--- src/rtl/uart_txrx.sv ---
// Full-duplex UART: independent TX and RX FSMs on one clock, with a two-flop rxd synchroniser.
// Define UART_TXRX_PARITY_EN to add an even-parity bit after the data bits in both directions.
module uart_txrx #(
  parameter int DATA_BITS    = 8,
  parameter int CLKS_PER_BIT = 16,
  parameter int STOP_BITS    = 1
) (
  input  logic                 CP,
  input  logic                 RST,
  input  logic                 tx_en,
  input  logic [DATA_BITS-1:0] tx_data,
  output logic                 tx_busy,
  output logic                 tx_done,
  output logic                 txd,
  input  logic                 rxd,
  output logic [DATA_BITS-1:0] rx_data,
  output logic                 rx_valid,
  output logic                 rx_frame_err,
  output logic                 rx_parity_err
);

  // state | meaning
  // IDLE  | waiting for tx_en / falling edge on line
  // START | start bit (RX: half-bit to centre sample)
  // DATA  | payload bits, LSB first
  // PARITY| even parity bit (parity build only)
  // STOP  | stop bit(s); RX samples the first only
  // DONE  | RX: report result one cycle after stop sample
  // WAIT_HIGH | RX: line held low after bad stop (break)

  localparam int TX_CNT_W = $clog2(STOP_BITS * CLKS_PER_BIT);
  localparam int RX_CNT_W = $clog2(CLKS_PER_BIT);
  localparam int BIT_W    = $clog2(DATA_BITS);

  localparam logic [TX_CNT_W-1:0] TX_BIT_LAST  = TX_CNT_W'(CLKS_PER_BIT - 1);
  localparam logic [TX_CNT_W-1:0] TX_STOP_LAST = TX_CNT_W'(STOP_BITS * CLKS_PER_BIT - 1);
  localparam logic [RX_CNT_W-1:0] RX_BIT_LAST  = RX_CNT_W'(CLKS_PER_BIT - 1);
  localparam logic [RX_CNT_W-1:0] RX_HALF_LAST = RX_CNT_W'(CLKS_PER_BIT / 2 - 2);
  localparam logic [BIT_W-1:0]    LAST_BIT     = BIT_W'(DATA_BITS - 1);

  localparam logic [2:0] TX_IDLE  = 3'd0;
  localparam logic [2:0] TX_START = 3'd1;
  localparam logic [2:0] TX_DATA  = 3'd2;
  localparam logic [2:0] TX_STOP  = 3'd4;

  localparam logic [2:0] RX_IDLE      = 3'd0;
  localparam logic [2:0] RX_START     = 3'd1;
  localparam logic [2:0] RX_DATA      = 3'd2;
  localparam logic [2:0] RX_STOP      = 3'd4;
  localparam logic [2:0] RX_DONE      = 3'd5;
  localparam logic [2:0] RX_WAIT_HIGH = 3'd6;

`ifdef UART_TXRX_PARITY_EN
  localparam logic [2:0] TX_PARITY = 3'd3;
  localparam logic [2:0] RX_PARITY = 3'd3;
`endif

  logic [2:0]           r_tx_state;
  logic [TX_CNT_W-1:0]  r_tx_cnt;
  logic [BIT_W-1:0]     r_tx_bit;
  logic [DATA_BITS-1:0] r_tx_shift;
  logic                 r_txd;
  logic                 r_tx_busy;
  logic                 r_tx_done;
`ifdef UART_TXRX_PARITY_EN
  logic                 r_tx_par;
`endif

  always_ff @(posedge CP or posedge RST) begin
    if (RST) begin
      r_tx_state <= TX_IDLE;
      r_tx_cnt   <= '0;
      r_tx_bit   <= '0;
      r_tx_shift <= '0;
      r_txd      <= 1'b1;
      r_tx_busy  <= 1'b0;
      r_tx_done  <= 1'b0;
`ifdef UART_TXRX_PARITY_EN
      r_tx_par   <= 1'b0;
`endif
    end else begin
      r_tx_done <= 1'b0;
      case (r_tx_state)
        TX_IDLE: begin
          if (tx_en) begin
            r_tx_shift <= tx_data;
`ifdef UART_TXRX_PARITY_EN
            r_tx_par   <= ^tx_data;
`endif
            r_txd      <= 1'b0;
            r_tx_busy  <= 1'b1;
            r_tx_cnt   <= TX_BIT_LAST;
            r_tx_state <= TX_START;
          end
        end
        TX_START: begin
          if (r_tx_cnt == '0) begin
            r_txd      <= r_tx_shift[0];
            r_tx_bit   <= '0;
            r_tx_cnt   <= TX_BIT_LAST;
            r_tx_state <= TX_DATA;
          end else begin
            r_tx_cnt <= r_tx_cnt - 1'b1;
          end
        end
        TX_DATA: begin
          if (r_tx_cnt == '0) begin
            if (r_tx_bit == LAST_BIT) begin
`ifdef UART_TXRX_PARITY_EN
              r_txd      <= r_tx_par;
              r_tx_cnt   <= TX_BIT_LAST;
              r_tx_state <= TX_PARITY;
`else
              r_txd      <= 1'b1;
              r_tx_cnt   <= TX_STOP_LAST;
              r_tx_state <= TX_STOP;
`endif
            end else begin
              r_tx_shift <= r_tx_shift >> 1;
              r_txd      <= r_tx_shift[1];
              r_tx_bit   <= r_tx_bit + 1'b1;
              r_tx_cnt   <= TX_BIT_LAST;
            end
          end else begin
            r_tx_cnt <= r_tx_cnt - 1'b1;
          end
        end
`ifdef UART_TXRX_PARITY_EN
        TX_PARITY: begin
          if (r_tx_cnt == '0) begin
            r_txd      <= 1'b1;
            r_tx_cnt   <= TX_STOP_LAST;
            r_tx_state <= TX_STOP;
          end else begin
            r_tx_cnt <= r_tx_cnt - 1'b1;
          end
        end
`endif
        TX_STOP: begin
          if (r_tx_cnt == '0) begin
            r_tx_done  <= 1'b1;
            r_tx_busy  <= 1'b0;
            r_tx_state <= TX_IDLE;
          end else begin
            r_tx_cnt <= r_tx_cnt - 1'b1;
          end
        end
        default: begin
          r_txd      <= 1'b1;
          r_tx_busy  <= 1'b0;
          r_tx_state <= TX_IDLE;
        end
      endcase
    end
  end

  assign txd     = r_txd;
  assign tx_busy = r_tx_busy;
  assign tx_done = r_tx_done;

  logic                 r_rx_s1;
  logic                 r_rx_s2;
  logic                 r_rx_prev;
  logic [2:0]           r_rx_state;
  logic [RX_CNT_W-1:0]  r_rx_cnt;
  logic [BIT_W-1:0]     r_rx_bit;
  logic [DATA_BITS-1:0] r_rx_shift;
  logic                 r_rx_stop;
  logic [DATA_BITS-1:0] r_rx_data;
  logic                 r_rx_valid;
  logic                 r_rx_ferr;
  logic                 w_rx_fall;
`ifdef UART_TXRX_PARITY_EN
  logic                 r_rx_par_bad;
  logic                 r_rx_perr;
`endif

  assign w_rx_fall = r_rx_prev & ~r_rx_s2;

  // Synchroniser and edge-detect history reset to the idle (high) line level.
  always_ff @(posedge CP or posedge RST) begin
    if (RST) begin
      r_rx_s1   <= 1'b1;
      r_rx_s2   <= 1'b1;
      r_rx_prev <= 1'b1;
    end else begin
      r_rx_s1   <= rxd;
      r_rx_s2   <= r_rx_s1;
      r_rx_prev <= r_rx_s2;
    end
  end

  always_ff @(posedge CP or posedge RST) begin
    if (RST) begin
      r_rx_state   <= RX_IDLE;
      r_rx_cnt     <= '0;
      r_rx_bit     <= '0;
      r_rx_shift   <= '0;
      r_rx_stop    <= 1'b1;
      r_rx_data    <= '0;
      r_rx_valid   <= 1'b0;
      r_rx_ferr    <= 1'b0;
`ifdef UART_TXRX_PARITY_EN
      r_rx_par_bad <= 1'b0;
      r_rx_perr    <= 1'b0;
`endif
    end else begin
      r_rx_valid <= 1'b0;
      r_rx_ferr  <= 1'b0;
`ifdef UART_TXRX_PARITY_EN
      r_rx_perr  <= 1'b0;
`endif
      case (r_rx_state)
        RX_IDLE: begin
          if (w_rx_fall) begin
            r_rx_cnt   <= RX_HALF_LAST;
            r_rx_state <= RX_START;
`ifdef UART_TXRX_PARITY_EN
            r_rx_par_bad <= 1'b0;
`endif
          end
        end
        RX_START: begin
          if (r_rx_cnt == '0) begin
            if (r_rx_s2) begin
              r_rx_state <= RX_IDLE;
            end else begin
              r_rx_bit   <= '0;
              r_rx_cnt   <= RX_BIT_LAST;
              r_rx_state <= RX_DATA;
            end
          end else begin
            r_rx_cnt <= r_rx_cnt - 1'b1;
          end
        end
        RX_DATA: begin
          if (r_rx_cnt == '0) begin
            r_rx_shift <= {r_rx_s2, r_rx_shift[DATA_BITS-1:1]};
            r_rx_cnt   <= RX_BIT_LAST;
            if (r_rx_bit == LAST_BIT) begin
`ifdef UART_TXRX_PARITY_EN
              r_rx_state <= RX_PARITY;
`else
              r_rx_state <= RX_STOP;
`endif
            end else begin
              r_rx_bit <= r_rx_bit + 1'b1;
            end
          end else begin
            r_rx_cnt <= r_rx_cnt - 1'b1;
          end
        end
`ifdef UART_TXRX_PARITY_EN
        RX_PARITY: begin
          if (r_rx_cnt == '0) begin
            r_rx_par_bad <= r_rx_s2 ^ (^r_rx_shift);
            r_rx_cnt     <= RX_BIT_LAST;
            r_rx_state   <= RX_STOP;
          end else begin
            r_rx_cnt <= r_rx_cnt - 1'b1;
          end
        end
`endif
        RX_STOP: begin
          if (r_rx_cnt == '0) begin
            r_rx_stop  <= r_rx_s2;
            r_rx_state <= RX_DONE;
          end else begin
            r_rx_cnt <= r_rx_cnt - 1'b1;
          end
        end
        RX_DONE: begin
          if (!r_rx_stop) begin
            r_rx_ferr  <= 1'b1;
            r_rx_state <= RX_WAIT_HIGH;
`ifdef UART_TXRX_PARITY_EN
          end else if (r_rx_par_bad) begin
            r_rx_perr  <= 1'b1;
            r_rx_state <= RX_IDLE;
`endif
          end else begin
            r_rx_data  <= r_rx_shift;
            r_rx_valid <= 1'b1;
            r_rx_state <= RX_IDLE;
          end
        end
        RX_WAIT_HIGH: begin
          if (r_rx_s2) r_rx_state <= RX_IDLE;
        end
        default: r_rx_state <= RX_IDLE;
      endcase
    end
  end

  assign rx_data      = r_rx_data;
  assign rx_valid     = r_rx_valid;
  assign rx_frame_err = r_rx_ferr;
`ifdef UART_TXRX_PARITY_EN
  assign rx_parity_err = r_rx_perr;
`else
  assign rx_parity_err = 1'b0;
`endif

endmodule

--- config.mk ---
export PLATFORM = asap7
export DESIGN_NAME = uart_txrx
export DESIGN_NICKNAME = d
export VERILOG_FILES = /design/src/rtl/uart_txrx.sv
export SDC_FILE = /design/constraint.sdc
export NUM_CORES = 1
export LEC_CHECK = 0
export BUFFER_PORTS_ARGS = -buffer_cell BUFx2_ASAP7_75t_R
export CORE_MARGIN = 1
export CORE_UTILIZATION = 54
export CORNER = TC
export CTS_CLUSTER_DIAMETER = 50
export DETAILED_ROUTE_END_ITERATION = 12
export GPL_TIMING_DRIVEN = 0
export PLACE_DENSITY = 0.82
export SLEW_MARGIN = 40
export SYNTH_ARGS = -nofsm -noshare
export SYNTH_HDL_FRONTEND = slang
export SYNTH_SLANG_ARGS = --single-unit
--- constraint.sdc ---
# times in ps, capacitances in fF
create_clock -name CP -period 310 [get_ports CP]
set_clock_uncertainty 15 [all_clocks]
set_input_delay 31 -clock CP [delete_from_list [all_inputs] [get_ports CP]]
set_output_delay 31 -clock CP [all_outputs]
set_load 1 [all_outputs]
--- asap7_excerpts/config.mk ---
# Excerpt of asap7/config.mk
# The design's config.mk overrides what is set with ?=.
export DONT_USE_CELLS          = *x1p*_ASAP7* *xp*_ASAP7*
export DONT_USE_CELLS          += SDF* ICG*
export MIN_ROUTING_LAYER       ?= M2
export MIN_CLK_ROUTING_LAYER   ?= M4
export MAX_ROUTING_LAYER       ?= M7
--- asap7_excerpts/tech.lef ---
# Excerpt of asap7/lef/asap7_tech_1x_201209.lef
LAYER M1
  TYPE ROUTING ;
  DIRECTION VERTICAL ;
  PITCH 0.036 ;
  WIDTH 0.018 ;
END M1
LAYER M2
  TYPE ROUTING ;
  DIRECTION HORIZONTAL ;
  WIDTH 0.018 ;
  PITCH 0.045 0.036 ;
END M2
LAYER M3
  TYPE ROUTING ;
  DIRECTION VERTICAL ;
  PITCH 0.036 ;
  WIDTH 0.018 ;
END M3
LAYER M4
  TYPE ROUTING ;
  DIRECTION HORIZONTAL ;
  PITCH 0.048 ;
  WIDTH 0.024 ;
END M4
LAYER M5
  TYPE ROUTING ;
  DIRECTION VERTICAL ;
  PITCH 0.048 ;
  WIDTH 0.024 ;
END M5
LAYER M6
  TYPE ROUTING ;
  DIRECTION HORIZONTAL ;
  PITCH 0.064 ;
  WIDTH 0.032 ;
END M6
LAYER M7
  TYPE ROUTING ;
  DIRECTION VERTICAL ;
  PITCH 0.064 ;
  WIDTH 0.032 ;
  TYPE ROUTING ;
  DIRECTION VERTICAL ;
END M7
# Excerpt of asap7/lef/asap7sc7p5t_28_R_1x_220121a.lef
SITE asap7sc7p5t
  CLASS CORE ;
  SIZE 0.054 BY 0.270 ;
END asap7sc7p5t
--- asap7_excerpts/setRC.tcl ---
# Excerpt of asap7/setRC.tcl
# Resistance in kohm and capacitance in fF, per um of wire. Final timing uses extracted values instead.
set_layer_rc -layer M2 -resistance 4.62311E-02 -capacitance 1.84542E-01
set_layer_rc -layer M3 -resistance 3.63251E-02 -capacitance 1.53955E-01
set_layer_rc -layer M4 -resistance 2.03083E-02 -capacitance 1.89434E-01
set_layer_rc -layer M5 -resistance 1.93005E-02 -capacitance 1.71593E-01
set_layer_rc -layer M6 -resistance 1.18619E-02 -capacitance 1.76146E-01
set_layer_rc -layer M7 -resistance 1.25311E-02 -capacitance 1.47030E-01
set_wire_rc -signal -resistance 3.23151E-02 -capacitance 1.73323E-01
set_wire_rc -clock -resistance 5.13971E-02 -capacitance 1.44549E-01
--- asap7_excerpts/cells.lib ---
/* An excerpt, not the whole library; the values are those that the flow read. Cells: for some kinds
   of gate, the type with the most total area after synthesis of run 1. It also covers part of the
   worst setup path after synthesis of run 1. Some of that path's arcs have their delay table, with
   only the index points near the path's slews and loads. Where several tables fit an arc's edges,
   the slowest sets its delay; tables that set no delay on this path are left out. All files have
   the units and conditions of the first. Other cells, attributes and tables are omitted. */
/* asap7/lib/NLDM/asap7sc7p5t_AO_RVT_TT_nldm_211120.lib.gz */
library (asap7sc7p5t_AO_RVT_TT_nldm_211120) {
  delay_model : table_lookup;
  capacitive_load_unit (1,ff);
  leakage_power_unit : "1pW";
  time_unit : "1ps";
  voltage_unit : "1V";
  nom_temperature : 25;
  nom_voltage : 0.7;
  operating_conditions (PVT_0P7V_25C) {
    process : 1;
    temperature : 25;
    voltage : 0.7;
  }
  cell (AOI21x1_ASAP7_75t_R) {
    area : 0.11664;
    leakage_power () {
      value : 126.959;
    }
    pin (Y) {
      direction : output;
      function : "(!A1 * !B) + (!A2 * !B)";
    }
    pin (A1) {
      direction : input;
      capacitance : 1.11252;
    }
    pin (A2) {
      direction : input;
      capacitance : 0.963289;
    }
    pin (B) {
      direction : input;
      capacitance : 1.13437;
    }
  }
}
/* asap7/lib/NLDM/asap7sc7p5t_INVBUF_RVT_TT_nldm_220122.lib.gz */
library (asap7sc7p5t_INVBUF_RVT_TT_nldm_211120) {
  lu_table_template (delay_template_7x7_x1) {
    variable_1 : input_net_transition;
    variable_2 : total_output_net_capacitance;
  }
  cell (BUFx6f_ASAP7_75t_R) {
    area : 0.1458;
    pin (Y) {
      direction : output;
      function : "A";
      timing () {
        related_pin : "A";
        timing_sense : positive_unate;
        timing_type : combinational;
        cell_fall (delay_template_7x7_x1) {
          index_1 ("5, 10, 20");
          index_2 ("2.88, 5.76, 11.52");
          values ( \
            "15.8558, 18.1043, 21.8641", \
            "17.6858, 19.9362, 23.7036", \
            "21.2604, 23.4789, 27.2467" \
          );
        }
      }
    }
    pin (A) {
      direction : input;
      capacitance : 1.20287;
    }
  }
}
/* asap7/lib/NLDM/asap7sc7p5t_OA_RVT_TT_nldm_211120.lib.gz */
library (asap7sc7p5t_OA_RVT_TT_nldm_211120) {
  lu_table_template (delay_template_7x7_x1) {
    variable_1 : input_net_transition;
    variable_2 : total_output_net_capacitance;
  }
  cell (OA211x2_ASAP7_75t_R) {
    area : 0.11664;
    pin (Y) {
      direction : output;
      function : "(A1 * B * C) + (A2 * B * C)";
      timing () {
        related_pin : "C";
        timing_sense : positive_unate;
        timing_type : combinational;
        when : "(A1 * A2 * B)";
        cell_fall (delay_template_7x7_x1) {
          index_1 ("20, 40, 80");
          index_2 ("1.44, 2.88, 5.76");
          values ( \
            "42.104, 46.1781, 52.5883", \
            "49.774, 53.8421, 60.2916", \
            "64.0913, 68.2256, 74.6866" \
          );
        }
      }
    }
    pin (A1) {
      direction : input;
      capacitance : 0.488092;
    }
    pin (A2) {
      direction : input;
      capacitance : 0.516908;
    }
    pin (B) {
      direction : input;
      capacitance : 0.393812;
    }
    pin (C) {
      direction : input;
      capacitance : 0.404454;
    }
  }
}
/* asap7/lib/NLDM/asap7sc7p5t_SEQ_RVT_TT_nldm_220123.lib */
library (asap7sc7p5t_SEQ_RVT_TT_nldm_220123) {
  lu_table_template (delay_template_7x7) {
    variable_1 : input_net_transition;
    variable_2 : total_output_net_capacitance;
  }
  cell (DFFASRHQNx1_ASAP7_75t_R) {
    area : 0.37908;
    leakage_power () {
      value : 288.555;
    }
    pin (QN) {
      direction : output;
      function : "IQN";
      timing () {
        related_pin : "CLK";
        timing_sense : non_unate;
        timing_type : rising_edge;
        cell_fall (delay_template_7x7) {
          index_1 ("5, 10, 20");
          index_2 ("2.88, 5.76, 11.52");
          values ( \
            "67.2161, 80.6453, 102.26", \
            "68.9454, 82.3745, 103.994", \
            "72.3062, 85.7377, 107.359" \
          );
        }
      }
    }
    pin (CLK) {
      direction : input;
      capacitance : 0.462899;
    }
    pin (D) {
      direction : input;
      capacitance : 0.561679;
    }
    pin (RESETN) {
      direction : input;
      capacitance : 0.73979;
    }
    pin (SETN) {
      direction : input;
      capacitance : 1.07945;
    }
    ff (IQN,IQNN) {
      clear : "!SETN";
      clocked_on : "CLK";
      next_state : "!D";
      preset : "!RESETN";
    }
  }
}
/* asap7/lib/NLDM/asap7sc7p5t_SIMPLE_RVT_TT_nldm_211120.lib.gz */
library (asap7sc7p5t_SIMPLE_RVT_TT_nldm_211120) {
  lu_table_template (delay_template_7x7_x1) {
    variable_1 : input_net_transition;
    variable_2 : total_output_net_capacitance;
  }
  cell (AND4x2_ASAP7_75t_R) {
    area : 0.11664;
    pin (Y) {
      direction : output;
      function : "(A * B * C * D)";
      timing () {
        related_pin : "B";
        timing_sense : positive_unate;
        timing_type : combinational;
        cell_fall (delay_template_7x7_x1) {
          index_1 ("20, 40, 80");
          index_2 ("1.44, 2.88");
          values ( \
            "22.6383, 25.5595", \
            "28.8172, 31.8527", \
            "37.1144, 40.4083" \
          );
        }
      }
    }
    pin (A) {
      direction : input;
      capacitance : 0.594102;
    }
    pin (B) {
      direction : input;
      capacitance : 0.551155;
    }
    pin (C) {
      direction : input;
      capacitance : 0.548683;
    }
    pin (D) {
      direction : input;
      capacitance : 0.565816;
    }
  }
  cell (NAND2x1_ASAP7_75t_R) {
    area : 0.08748;
    leakage_power () {
      value : 91.2355;
    }
    pin (Y) {
      direction : output;
      function : "(!A) + (!B)";
    }
    pin (A) {
      direction : input;
      capacitance : 0.990183;
    }
    pin (B) {
      direction : input;
      capacitance : 0.990331;
    }
  }
  cell (NAND3x1_ASAP7_75t_R) {
    area : 0.16038;
    pin (Y) {
      direction : output;
      function : "(!A) + (!B) + (!C)";
      timing () {
        related_pin : "C";
        timing_sense : negative_unate;
        timing_type : combinational;
        cell_rise (delay_template_7x7_x1) {
          index_1 ("10, 20");
          index_2 ("0.72, 1.44, 2.88");
          values ( \
            "15.9856, 19.0814, 24.9986", \
            "19.6811, 22.6392, 28.6298" \
          );
        }
      }
    }
    pin (A) {
      direction : input;
      capacitance : 1.29358;
    }
    pin (B) {
      direction : input;
      capacitance : 1.26033;
    }
    pin (C) {
      direction : input;
      capacitance : 1.208;
    }
  }
  cell (OR3x1_ASAP7_75t_R) {
    area : 0.08748;
    pin (Y) {
      direction : output;
      function : "(A) + (B) + (C)";
      timing () {
        related_pin : "C";
        timing_sense : positive_unate;
        timing_type : combinational;
        cell_fall (delay_template_7x7_x1) {
          index_1 ("5, 10, 20");
          index_2 ("0.72, 1.44");
          values ( \
            "27.9606, 31.5357", \
            "29.074, 32.6708", \
            "31.1625, 34.7543" \
          );
        }
      }
    }
    pin (A) {
      direction : input;
      capacitance : 0.591509;
    }
    pin (B) {
      direction : input;
      capacitance : 0.553062;
    }
    pin (C) {
      direction : input;
      capacitance : 0.553348;
    }
  }
  cell (OR4x1_ASAP7_75t_R) {
    area : 0.10206;
    pin (Y) {
      direction : output;
      function : "(A) + (B) + (C) + (D)";
      timing () {
        related_pin : "D";
        timing_sense : positive_unate;
        timing_type : combinational;
        cell_fall (delay_template_7x7_x1) {
          index_1 ("5, 10, 20, 40");
          index_2 ("1.44, 2.88");
          values ( \
            "40.7448, 47.3437", \
            "41.7428, 48.3407", \
            "43.6281, 50.2253", \
            "47.0284, 53.5922" \
          );
        }
      }
    }
    pin (A) {
      direction : input;
      capacitance : 0.596175;
    }
    pin (B) {
      direction : input;
      capacitance : 0.551855;
    }
    pin (C) {
      direction : input;
      capacitance : 0.547777;
    }
    pin (D) {
      direction : input;
      capacitance : 0.567232;
    }
  }
}
Use of the excerpt's cells after synthesis of run 1
{ "synth_cell_usage": {"columns": ["lib_cell", "n", "total_area_um2"], "rows": [
  ["DFFASRHQNx1", 53, 20.091],
  ["AOI21x1", 22, 2.566],
  ["NAND2x1", 25, 2.187],
  ["OR3x1", 9, 0.787],
  ["OA211x2", 5, 0.583],
  ["OR4x1", 5, 0.510],
  ["BUFx6f", 3, 0.437],
  ["AND4x2", 2, 0.233],
  ["NAND3x1", 1, 0.160],
  ["types not in the excerpt (25)", 168, 14.420],
  ["total", 293, 41.976]
]} }

Cell delays on the worst setup path before layout of run 1
OpenSTA, ideal clock, no wires.
{ "synth_path_start": {"path_type": "register -> register", "launch_clock_arrival_ps": 0.0} }
{ "synth_arcs": {"columns": ["lib_cell", "arc", "edge_in_out", "in_slew_ps", "load_fF", "arc_delay_ps"], "rows": [
  ["DFFASRHQNx1", "CLK to QN", "rise to fall", 0.0, 4.47, 72.9],
  ["AND4x2", "B to Y", "fall to fall", 48.2, 2.56, 32.9],
  ["OR4x1", "D to Y", "fall to fall", 13.6, 1.65, 43.4],
  ["OA211x2", "C to Y", "fall to fall", 20.6, 1.20, 41.7],
  ["BUFx6f", "A to Y", "fall to fall", 14.8, 5.31, 21.3],
  ["OR3x1", "C to Y", "fall to fall", 10.8, 1.15, 31.4],
  ["NAND3x1", "C to Y", "fall to rise", 14.9, 0.56, 17.1]
]} }
{ "synth_path_end": {"arrival_ps": 260.6, "required_time_ps": 267.7, "path_slack_ps": 7.1} }

==> summary.md, run 1 <==
| Metric | Value |
|---|---|
| Outcome | completed |
| PwrDens | 15500 nW/um^2 |
| Hold WS | roughly 5.6 ps |
| CP endpoint kind | flip-flop |
| M4 wire len | 59 um |
| Root Driver | BUFx2 |
| Area Overhead vs Synth | 22.7% |
| Vias/cell | just over 6 |
| Number of port buffers | 24 |
| Post-DP Area | approximately 48 um^2 |
| Register area | 20.1 um^2 |
| Final Cycle Share | between 90% and 100% |
| Final Util | roughly 68% |
| ANT nets after route | 0 |
| First-pass GRT wire length | 1140 um |
| Mapped Cells | just under 300 |
| Std-Cell Rows | 32 |
| Crit Path Max Fanout | 10 |
| Peak Freq | 3270 MHz |
| CTS Buf Count | 5 |
| Max Cap Viol | 0 |
| CTS H-tree depth | 2 |
| Vias in the first global route | between 2k and 3k |
| Design area | ~50 um^2 |
| Slew margin rel. | 71.0% |
| Setup total negative slack | 0 ps |
| Final WL | 667 um |
| Die area | roughly 120 um^2 |
| Gpl congestion | around 0.55 |
| RSZ-0062 raised after global routing | true |
| Count of different cell masters after synthesis | 34 |
| Core ar. | ~76 um^2 |
| HPWL Detailed | just under 500 um |
| CTS tree | done |
| Max VDD drop | 4030 uV |
| CP Class | reg -> reg |
| Synth warnings | 1 |
| Starting Density | a little under three fifths |
| Pins Over Slew Limit | 0 |
| Final Hold Fails | 0 |
| Total power | 0.797 mW |
| Via count | 2932 |
| I/O pin count | 26 |
| Total GRT Usage | 7.35% |
| Synth Area per Inst | about 0.14 um^2 |
| Worst-path clk slew | 47 ps |
| Slew @ Worst Pin | between 90 and 100 ps |
| WL M3 | around 350 um |
| Clk Latency, worst-skew pair | 58 ps |
| Grt total ovfl | 0 |
| Wl on M2 | 247 um |
| Antenna Cells | 0 |
| Worst path arrival time | ~330 ps |
| Cells after DPL | around 440 |
| Final Critical Period | 306 ps |
| Die width | about 11 um |
| LEAKAGE | around 37 nW |
| Clock sink total | 53 |
| Share of layout cells above drive strength 1 | 31.9% |
| Hold WC Path Type | in -> reg |
| Longest Clk Path Bufs | 2 |
| Wire length per cell | ~1.4 um |
| Largest net degree at the start of global routing | 27 |
| Critical Path RT | 338 ps |
| Mapped Area | 42.0 um^2 |
| Final WS setup | ~4.4 ps |
| DP Worst Slack | -4.15 ps |
| Drt pass-1 iters | 2 |
| Critical Path Source Type | flip-flop |
| Filler cells | between 300 and 400 |
| Non-filler instance count after layout | between 400 and 500 |
| Register area share after synthesis | 47.9% |
| Nets | around 420 |
| Die Y | between 10 and 15 um |
| DRC | 0 |
| Register bit total from synthesis | 53 |
| First DRT Iteration DRCs | between 70 and 80 |
| Area of the multi-input gates | ~19 um^2 |
| Setup Viol. Count Final | 0 |
-- cells in the final DEF (no fill, tap or decap), types with 4 or more instances in the layout --
cell	instances
AND2x2	14
AND3x1	20
AO21x1	19
AOI21x1	22
BUFx2	57
BUFx3	14
BUFx6f	4
DFFASRHQNx1	53
INVx1	30
INVx2	4
NAND2x1	25
NOR2x1	16
OA211x2	5
OA21x2	15
OAI21x1	10
OR2x2	4
OR3x1	9
OR4x1	5
TIEHIx1	53
-- state kept, by name, indices dropped and copies added (netlist names), 3 cells and up --
| name | count |
|---|---|
| r_tx_bit | 3 |
| r_rx_state | 3 |
| r_tx_shift | 8 |
| rx_data | 8 |
| r_rx_shift | 8 |
| r_tx_state | 3 |
| r_rx_bit | 3 |
| r_rx_cnt | 4 |
| r_tx_cnt | 4 |
-- critical path, cell delays in order, from the launching register on --
cell and delay, ps:
DFFASRHQNx1 79, AND4x2 51, INVx2 17, AO32x1 34
BUFx3 27, BUFx6f 26, NAND2x1 13, OA21x2 25
-- synth_stat cells, drive strengths merged --
| master | instances | area share (%) |
|---|---|---|
| TIELO | 1 | 0.10 |
| AOI22 | 3 | 1.0 |
| NOR2 | 16 | 3.3 |
| NAND3 | 1 | 0.38 |
| OA211 | 5 | 1.4 |
| NOR3 | 1 | 0.38 |
| OR2 | 4 | 0.83 |
| OR5 | 1 | 0.28 |
| AO32 | 3 | 0.83 |
| AO22 | 2 | 0.63 |
| BUF | 17 | 3.7 |
| OA21 | 15 | 3.6 |
| XOR2 | 1 | 0.38 |
| AND4 | 5 | 1.3 |
| XNOR2 | 1 | 0.38 |
| INV | 35 | 3.8 |
| OR3 | 9 | 1.9 |
| AND3 | 20 | 4.2 |
| OR4 | 5 | 1.2 |
| DFFASRHQN | 53 | 48 |
| AO211 | 1 | 0.56 |
| AOI211 | 1 | 0.42 |
| AO21 | 21 | 4.4 |
| OAI21 | 10 | 2.8 |
| AOI21 | 22 | 6.1 |
| TIEHI | 1 | 0.10 |
| AND2 | 14 | 2.9 |
| NAND2 | 25 | 5.2 |
-- kinds of logic (layout without fill, tap and decap cells) --
logic type,Yosys count,count (layout),synth area share (%)
flip-flops,53,53,47.9
AND/OR/NAND/NOR,101,101,21.9
AO/OA/AOI/OAI,83,83,21.8
other,2,54,0.208
XOR/XNOR,2,2,0.764
buffers and inverters,52,115,7.47
-- final timing paths --
kind / slack, ps / endpoint / from / cells after the start
max: 4 / r_tx_shift[2]$_DFFE_PP0P_ / r_tx_cnt[2]$_DFFE_PP0P_ / 7
min: 6 / r_tx_shift[7]$_DFFE_PP0P_ / tx_data[7] / 5
max reg2reg: 4 / r_tx_shift[2]$_DFFE_PP0P_ / r_tx_cnt[2]$_DFFE_PP0P_ / 7
min reg2reg: 30 / r_rx_s2$_DFF_PP1_ / r_rx_s1$_DFF_PP1_ / 1
max in group asynchronous: 185 / r_rx_prev$_DFF_PP1_ / RST / 7
min in group asynchronous: 19 / r_tx_cnt[0]$_DFFE_PP0P_ / RST / 6
-- final cells by class --
type / instances / share of cell area [%]
flip-flops and latches: 53 / 39.0
tie cells: 54 / 4.59
plain buffers: 17 / 3.14
multi-input cells: 186 / 36.3
inverters: 35 / 3.14
clock buffers: 7 / 1.19
well taps: 64 / 3.62
clock inverters: 1 / 0.142
repair buffers: 55 / 8.89
-- per-layer routing --
metal,track usage (%),share of wire [%],vias up
M1,-,-,1153
M2,17.1,37,1626
M3,15.1,52,143
M4,2.50,8.8,10
M5,1.19,1.5,0
M6,0,0,0
M7,0,0,-
-- power breakdown --
| group | internal, mW | total, mW | switching (mW) | leakage (nW) |
|---|---|---|---|---|
| Combinational | 0.196 | 0.385 | 0.190 | 27.9 |
| Sequential | 0.262 | 0.318 | 0.0563 | 8.74 |
| Clock | 0.0319 | 0.0932 | 0.0613 | 0.725 |
-- repair_timing --
item | in CTS | in global routing
setup endpoints to repair | 2 | 3
resized for setup | 1 | 2
pin swaps | 0 | 2
endpoints found under the hold margin | 46 | 2
setup buffers | 2 | 9
hold buffers | 16 | 2
(Power assumes the default switching activity.)
==> run 2, diff against run 1 <==
BUFFER_PORTS_ARGS = -buffer_cell BUFx3_ASAP7_75t_R   (was -buffer_cell BUFx2_ASAP7_75t_R)
==> summary.md, run 2 (same netlist as run 1, synthesis figures left out) <==
| Metric | Value |
|---|---|
| Hold WS | roughly 2.3 ps |
| First DRT Iteration DRCs | 111 |
| Pins Over Slew Limit | 0 |
| Final Critical Period | roughly 300 ps |
| RSZ-0062 raised after global routing | false |
| Most frequent cells in the layout | DFFASRHQNx1 (53), TIEHIx1 (53), BUFx3 (39) |
| Die area | around 120 um^2 |
| CP Class | reg -> reg |
| Peak Freq | roughly 3300 MHz |
| Grt total ovfl | 0 |
| Worst-path clk slew | a little under 50 ps |
| Final Cycle Share | a little over nine tenths |
| CTS Buf Count | 5 |
| DRC | 0 |
| Final Hold Fails | 0 |
| ANT nets after route | 0 |
| Area Overhead vs Synth | 23.4% |
| Max Cap Viol | 0 |
| Std-Cell Rows | 32 |
| Critical Path Source Type | flip-flop |
| Largest net degree at the start of global routing | 27 |
| Nets | between 400 and 500 |
| CP endpoint kind | flip-flop |
| Total GRT Usage | between 7 and 8% |
| Non-filler instance count after layout | around 470 |
| Vias/cell | around 6.2 |
| Critical Path RT | about 340 ps |
| First-pass GRT wire length | between 1000 and 1500 um |
| LEAKAGE | between 30 and 40 nW |
| Slew @ Worst Pin | between 90 and 100 ps |
| Vias in the first global route | between 2k and 3k |
| Share of layout cells above drive strength 1 | a little under a third |
| Antenna Cells | 0 |
| Root Driver | BUFx2 |
| Hold WC Path Type | in -> async |
| Final WL | around 660 um |
| CTS H-tree depth | 2 |
| Outcome | completed |
| Setup Viol. Count Final | 0 |
| Clock sink total | 53 |
| Max VDD drop | 4000 uV |
| Setup slack, reg-to-reg | about 7.5 ps |
| I/O pin count | 26 |
| Drt pass-1 iters | 4 |
| Via count | approximately 2.9k |
| Longest Clk Path Bufs | 2 |
| Cells after DPL | 435 |
| CTS tree | done |
| Worst path arrival time | roughly 330 ps |
| Crit Path Max Fanout | 10 |
| Die Y | between 10 and 15 um |
| Number of port buffers | 24 |
| Starting Density | between 50% and 60% |
| HPWL Detailed | 485 um |
| Slew margin rel. | a little under three quarters |
| Gpl congestion | ~0.55 |
| Clk Latency, worst-skew pair | between 50 and 60 ps |
| Core ar. | between 70 and 80 um^2 |
| Die width | around 11 um |
| PwrDens | between 15000 and 20000 nW/um^2 |
| Wire length per cell | around 1.4 um |
| Worst reg2reg path startpoint | r_tx_state[2]$_DFFE_PP0P_ |
| Crit path launch | r_tx_state[2]$_DFFE_PP0P_ |
| Total power | 0.799 mW |
[run 2: cell types whose count changed in the layout (fill, tap and decap cells not counted)]
cell    change
INVx4       +1
AO21x2      -1
BUFx2      -25
BUFx6f      -1
BUFx3      +25
AO21x1      +1
[run 2: per-layer routing]
layer  GRT usage, %  wire length, um  vias to the layer above
M1                -                -                     1153
M2             16.7              231                     1590
M3             15.6              353                      148
M4             2.46               63                       15
M5             1.56               14                        0
M6                0                0                        0
M7                0                0                        -
[run 2: worst paths after layout]
check                           depth (start not counted)                        end
worst max-delay path                                    6    r_tx_bit[2]$_DFFE_PP0P_
worst min-delay path                                    5    r_tx_cnt[3]$_DFFE_PP0P_
worst max register to register                          6    r_tx_bit[2]$_DFFE_PP0P_
worst min register to register                          1          r_rx_s2$_DFF_PP1_
max in group asynchronous                               6        r_rx_prev$_DFF_PP1_
min in group CP                                         4  r_tx_shift[0]$_DFFE_PP0P_
[run 2: power by group]
group / total, mW / switching, mW / internal (mW) / leakage [nW]
Sequential: 0.314 / 0.0527 / 0.261 / 8.74
Combinational: 0.390 / 0.192 / 0.198 / 28.9
Clock: 0.0941 / 0.0637 / 0.0304 / 0.759
Total: 0.799 / 0.309 / 0.490 / 38.4
[run 2: critical path, cell delays in order (launching register included)]
cell and delay (ps):
DFFASRHQNx1 69, BUFx3 31, INVx1 24, OR3x1 35, AO21x1 40, OR5x1 55
NAND2x1 15
[run 2: timing repair]
action | CTS | global route
hold buffers | 18 | 0
gates resized for setup | 0 | 1
hold endpoints to repair | 46 | 0
endpoints found under the setup margin | 2 | 3
setup buffers | 6 | 5
[run 2: final cells by class]
cell class,instances,area [um^2]
sequential,53,20.1
inverter,35,1.62
timing repair buffer,55,4.93
tap,64,1.87
buffer,17,1.56
clock buffer,6,0.539
tie,54,2.36
multi-input combinational,186,18.7
clock inverter,2,0.160
fill,372,23.8
[run 2: per-stage QoR]
| stage | setup TNS (ps) | cell area (um^2) | utilization [%] | setup WS, ps |
|---|---|---|---|---|
| final | 0 | 51.8 | 68.5 | 7.46 |
| after global routing | 0 | 51.8 | 68.5 | 0.196 |
| after CTS | 0 | 51.3 | 67.9 | 0.681 |
| after detailed placement | -6.81 | 48.8 | 64.6 | -6.81 |
| after global placement | -60.5 | 48.2 | 63.8 | -12.2 |
| after floorplan | 0 | 44.3 | - | 7.08 |
==> run 3, diff against run 2 <==
CAP_MARGIN = 40   (was default)
CORE_ASPECT_RATIO = 0.9   (was default)
==> summary.md, run 3 (same netlist as run 1, synthesis figures left out) <==
| Metric | Value |
|---|---|
| Vias/cell | 6.25 |
| RSZ-0062 raised after global routing | false |
| Min-Delay Path Depth | 4 |
| Grt total ovfl | 0 |
| Final WL | roughly 680 um |
| WL M3 | 350 um |
| Final Util | between 60% and 70% |
| CTS tree | done |
| Max VDD drop | ~4200 uV |
| CP Class | reg -> reg |
| First DRT Iteration DRCs | between 50 and 60 |
| Drt pass-1 iters | 3 |
| Max Cap Viol | 0 |
| Slew margin rel. | a little over two thirds |
| P_int | 0.492 mW |
| PwrDens | around 16000 nW/um^2 |
| Root Driver | BUFx2 |
| Number of port buffers | 24 |
| First-pass GRT wire length | approximately 1200 um |
| Final Hold Fails | 0 |
| Share of layout cells above drive strength 1 | a little under a third |
| CP endpoint kind | flip-flop |
| Peak Freq | about 3300 MHz |
| Std-Cell Rows | 30 |
| Most frequent cells in the layout | DFFASRHQNx1 (53), TIEHIx1 (53), BUFx3 (35) |
| Vias in the first global route | 2782 |
| Total power | approximately 0.80 mW |
| Crit Path Max Fanout | 6 |
| Final Critical Period | 305 ps |
| Critical Path RT | approximately 340 ps |
| Nets | around 420 |
| Largest net degree at the start of global routing | 26 |
| Pins Over Slew Limit | 0 |
| M4 wire len | about 53 um |
| P_sw | around 0.31 mW |
| Hold WC Path Type | in -> reg |
| Die width | approximately 11 um |
| Clock power share | 12.1% |
| Total GRT Usage | 7.59% |
| Crit path buffers/inverters | 1 |
| Starting Density | 56.1% |
| Final Cycle Share | 98.3% |
| Die area | about 120 um^2 |
| Longest Clk Path Bufs | 2 |
| Wire length per cell | around 1.5 um |
| Worst-path clk slew | just under 50 ps |
| Wl on M2 | ~250 um |
| Comb power frac | between 40% and 50% |
| Net Sw Frac | around two fifths |
| Clk Latency, worst-skew pair | roughly 59 ps |
| Filler cells | between 400 and 500 |
| Gpl congestion | 0.556 |
| CP max-delay cell | DFFASRHQNx1 |
| Outcome | completed |
| CTS Buf Count | 5 |
| Critical Path Source Type | flip-flop |
| DRC | 0 |
| LEAKAGE | approximately 38 nW |
| Sequential fraction of design power | 39.1% |
| Worst path arrival time | around 330 ps |
| HPWL Detailed | ~500 um |
| I/O pin count | 26 |
| Critical path depth | 6 |
| ANT nets after route | 0 |
| Slew @ Worst Pin | 94.3 ps |
| Setup Viol. Count Final | 0 |
| Delay-heaviest family, CP | simple AND/OR/NAND/NOR gates |
| Clock sink total | 53 |
| Die Y | between 10 and 15 um |
| Antenna Cells | 0 |
| Depth of the most critical reg-to-reg path | 6 |
| Core ar. | about 75 um^2 |
| CTS H-tree depth | 2 |
| CP Cell Sequence | AND4x2 -> OR4x1 -> OA211x2 -> BUFx6f -> OR3x1 -> NAND3x1 |
| Max incr delay on CP | between 70 and 80 ps |
| Area Overhead vs Synth | 22.9% |
| Via count | 2914 |
[run 3: cell types whose count changed in the layout (fill, tap and decap cells not counted)]
cell / change
BUFx6f: +1
BUFx8: -1
INVx4: -1
BUFx10: +1
BUFx3: -4
AO21x2: +1
AO21x1: -1
INVx3: +1
BUFx2: +1
[run 3: layout make-up]
| class | instances | area, um^2 | area share [%] |
|---|---|---|---|
| inverters | 35 | 1.62 | 3.14 |
| clock inverters | 2 | 0.146 | 0.283 |
| well taps | 60 | 1.75 | 3.39 |
| multi-input cells | 186 | 18.7 | 36.2 |
| clock buffers | 6 | 0.569 | 1.10 |
| plain buffers | 17 | 1.62 | 3.14 |
| flip-flops and latches | 53 | 20.1 | 39.0 |
| repair buffers | 53 | 4.74 | 9.19 |
| tie cells | 54 | 2.36 | 4.58 |
[run 3: power by group through the flow]
stage	sequential [mW]	combinational, mW	clock, mW
after floorplan	0.324	0.309	0
after global placement	0.331	0.346	0
after detailed placement	0.333	0.354	0
after CTS	0.316	0.386	0.0989
after global routing	0.319	0.413	0.103
final	0.314	0.392	0.0974
[run 3: worst reg2reg max path: cells and delay by family, from the launching register on]
family                 cells  stage delay (ps)
AOI/OAI and AO/OA          1               43
buffers and inverters      1               22
DFF                        1               79
and+or+nand+nor            4              131
[run 3: layer usage]
| metal | share of wire (%) | GRT usage [%] |
|---|---|---|
| M2 | 38 | 17.5 |
| M3 | 52 | 15.5 |
| M4 | 7.8 | 1.86 |
| M5 | 2.5 | 2.23 |
| M6 | 0 | 0 |
| M7 | 0 | 0 |
[run 3: repair_timing]
item                                    CTS  global route
setup buffers                             6             2
endpoints found under the setup margin    2             4
pin swaps                                 0             1
gates resized for setup                   0             3
hold buffers                             18             1
hold endpoints to repair                 46             3
[run 3: final timing paths]
check	from	to	slack (ps)
setup reg to reg	r_rx_cnt[3]$_DFFE_PP0P_	r_rx_cnt[3]$_DFFE_PP0P_	5
hold reg to reg	r_rx_s1$_DFF_PP1_	r_rx_s2$_DFF_PP1_	29
hold / removal	tx_en	r_tx_state[0]$_DFFE_PP0P_	5
min in group asynchronous	RST	r_tx_cnt[3]$_DFFE_PP0P_	17
max in group asynchronous	RST	r_rx_prev$_DFF_PP1_	186
setup / recovery	r_rx_cnt[3]$_DFFE_PP0P_	r_rx_cnt[3]$_DFFE_PP0P_	5
[run 3: stage by stage]
step / std cells / hold slack (ps) / worst slack, ps / TNS, ps / cell area (um^2)
2_1_floorplan: 345 / 5.62 / 7.08 / 0 / 44.3
3_3_place_gp: 429 / 20.1 / -16.1 / -79.3 / 48.1
3_5_place_dp: 431 / 20.1 / -4.23 / -4.40 / 48.7
4_1_cts: 463 / 0.0502 / 4.29 / 0 / 51.2
5_1_grt: 466 / 2.26 / 0.145 / 0 / 51.6
6_report: 466 / 4.96 / 5.33 / 0 / 51.6
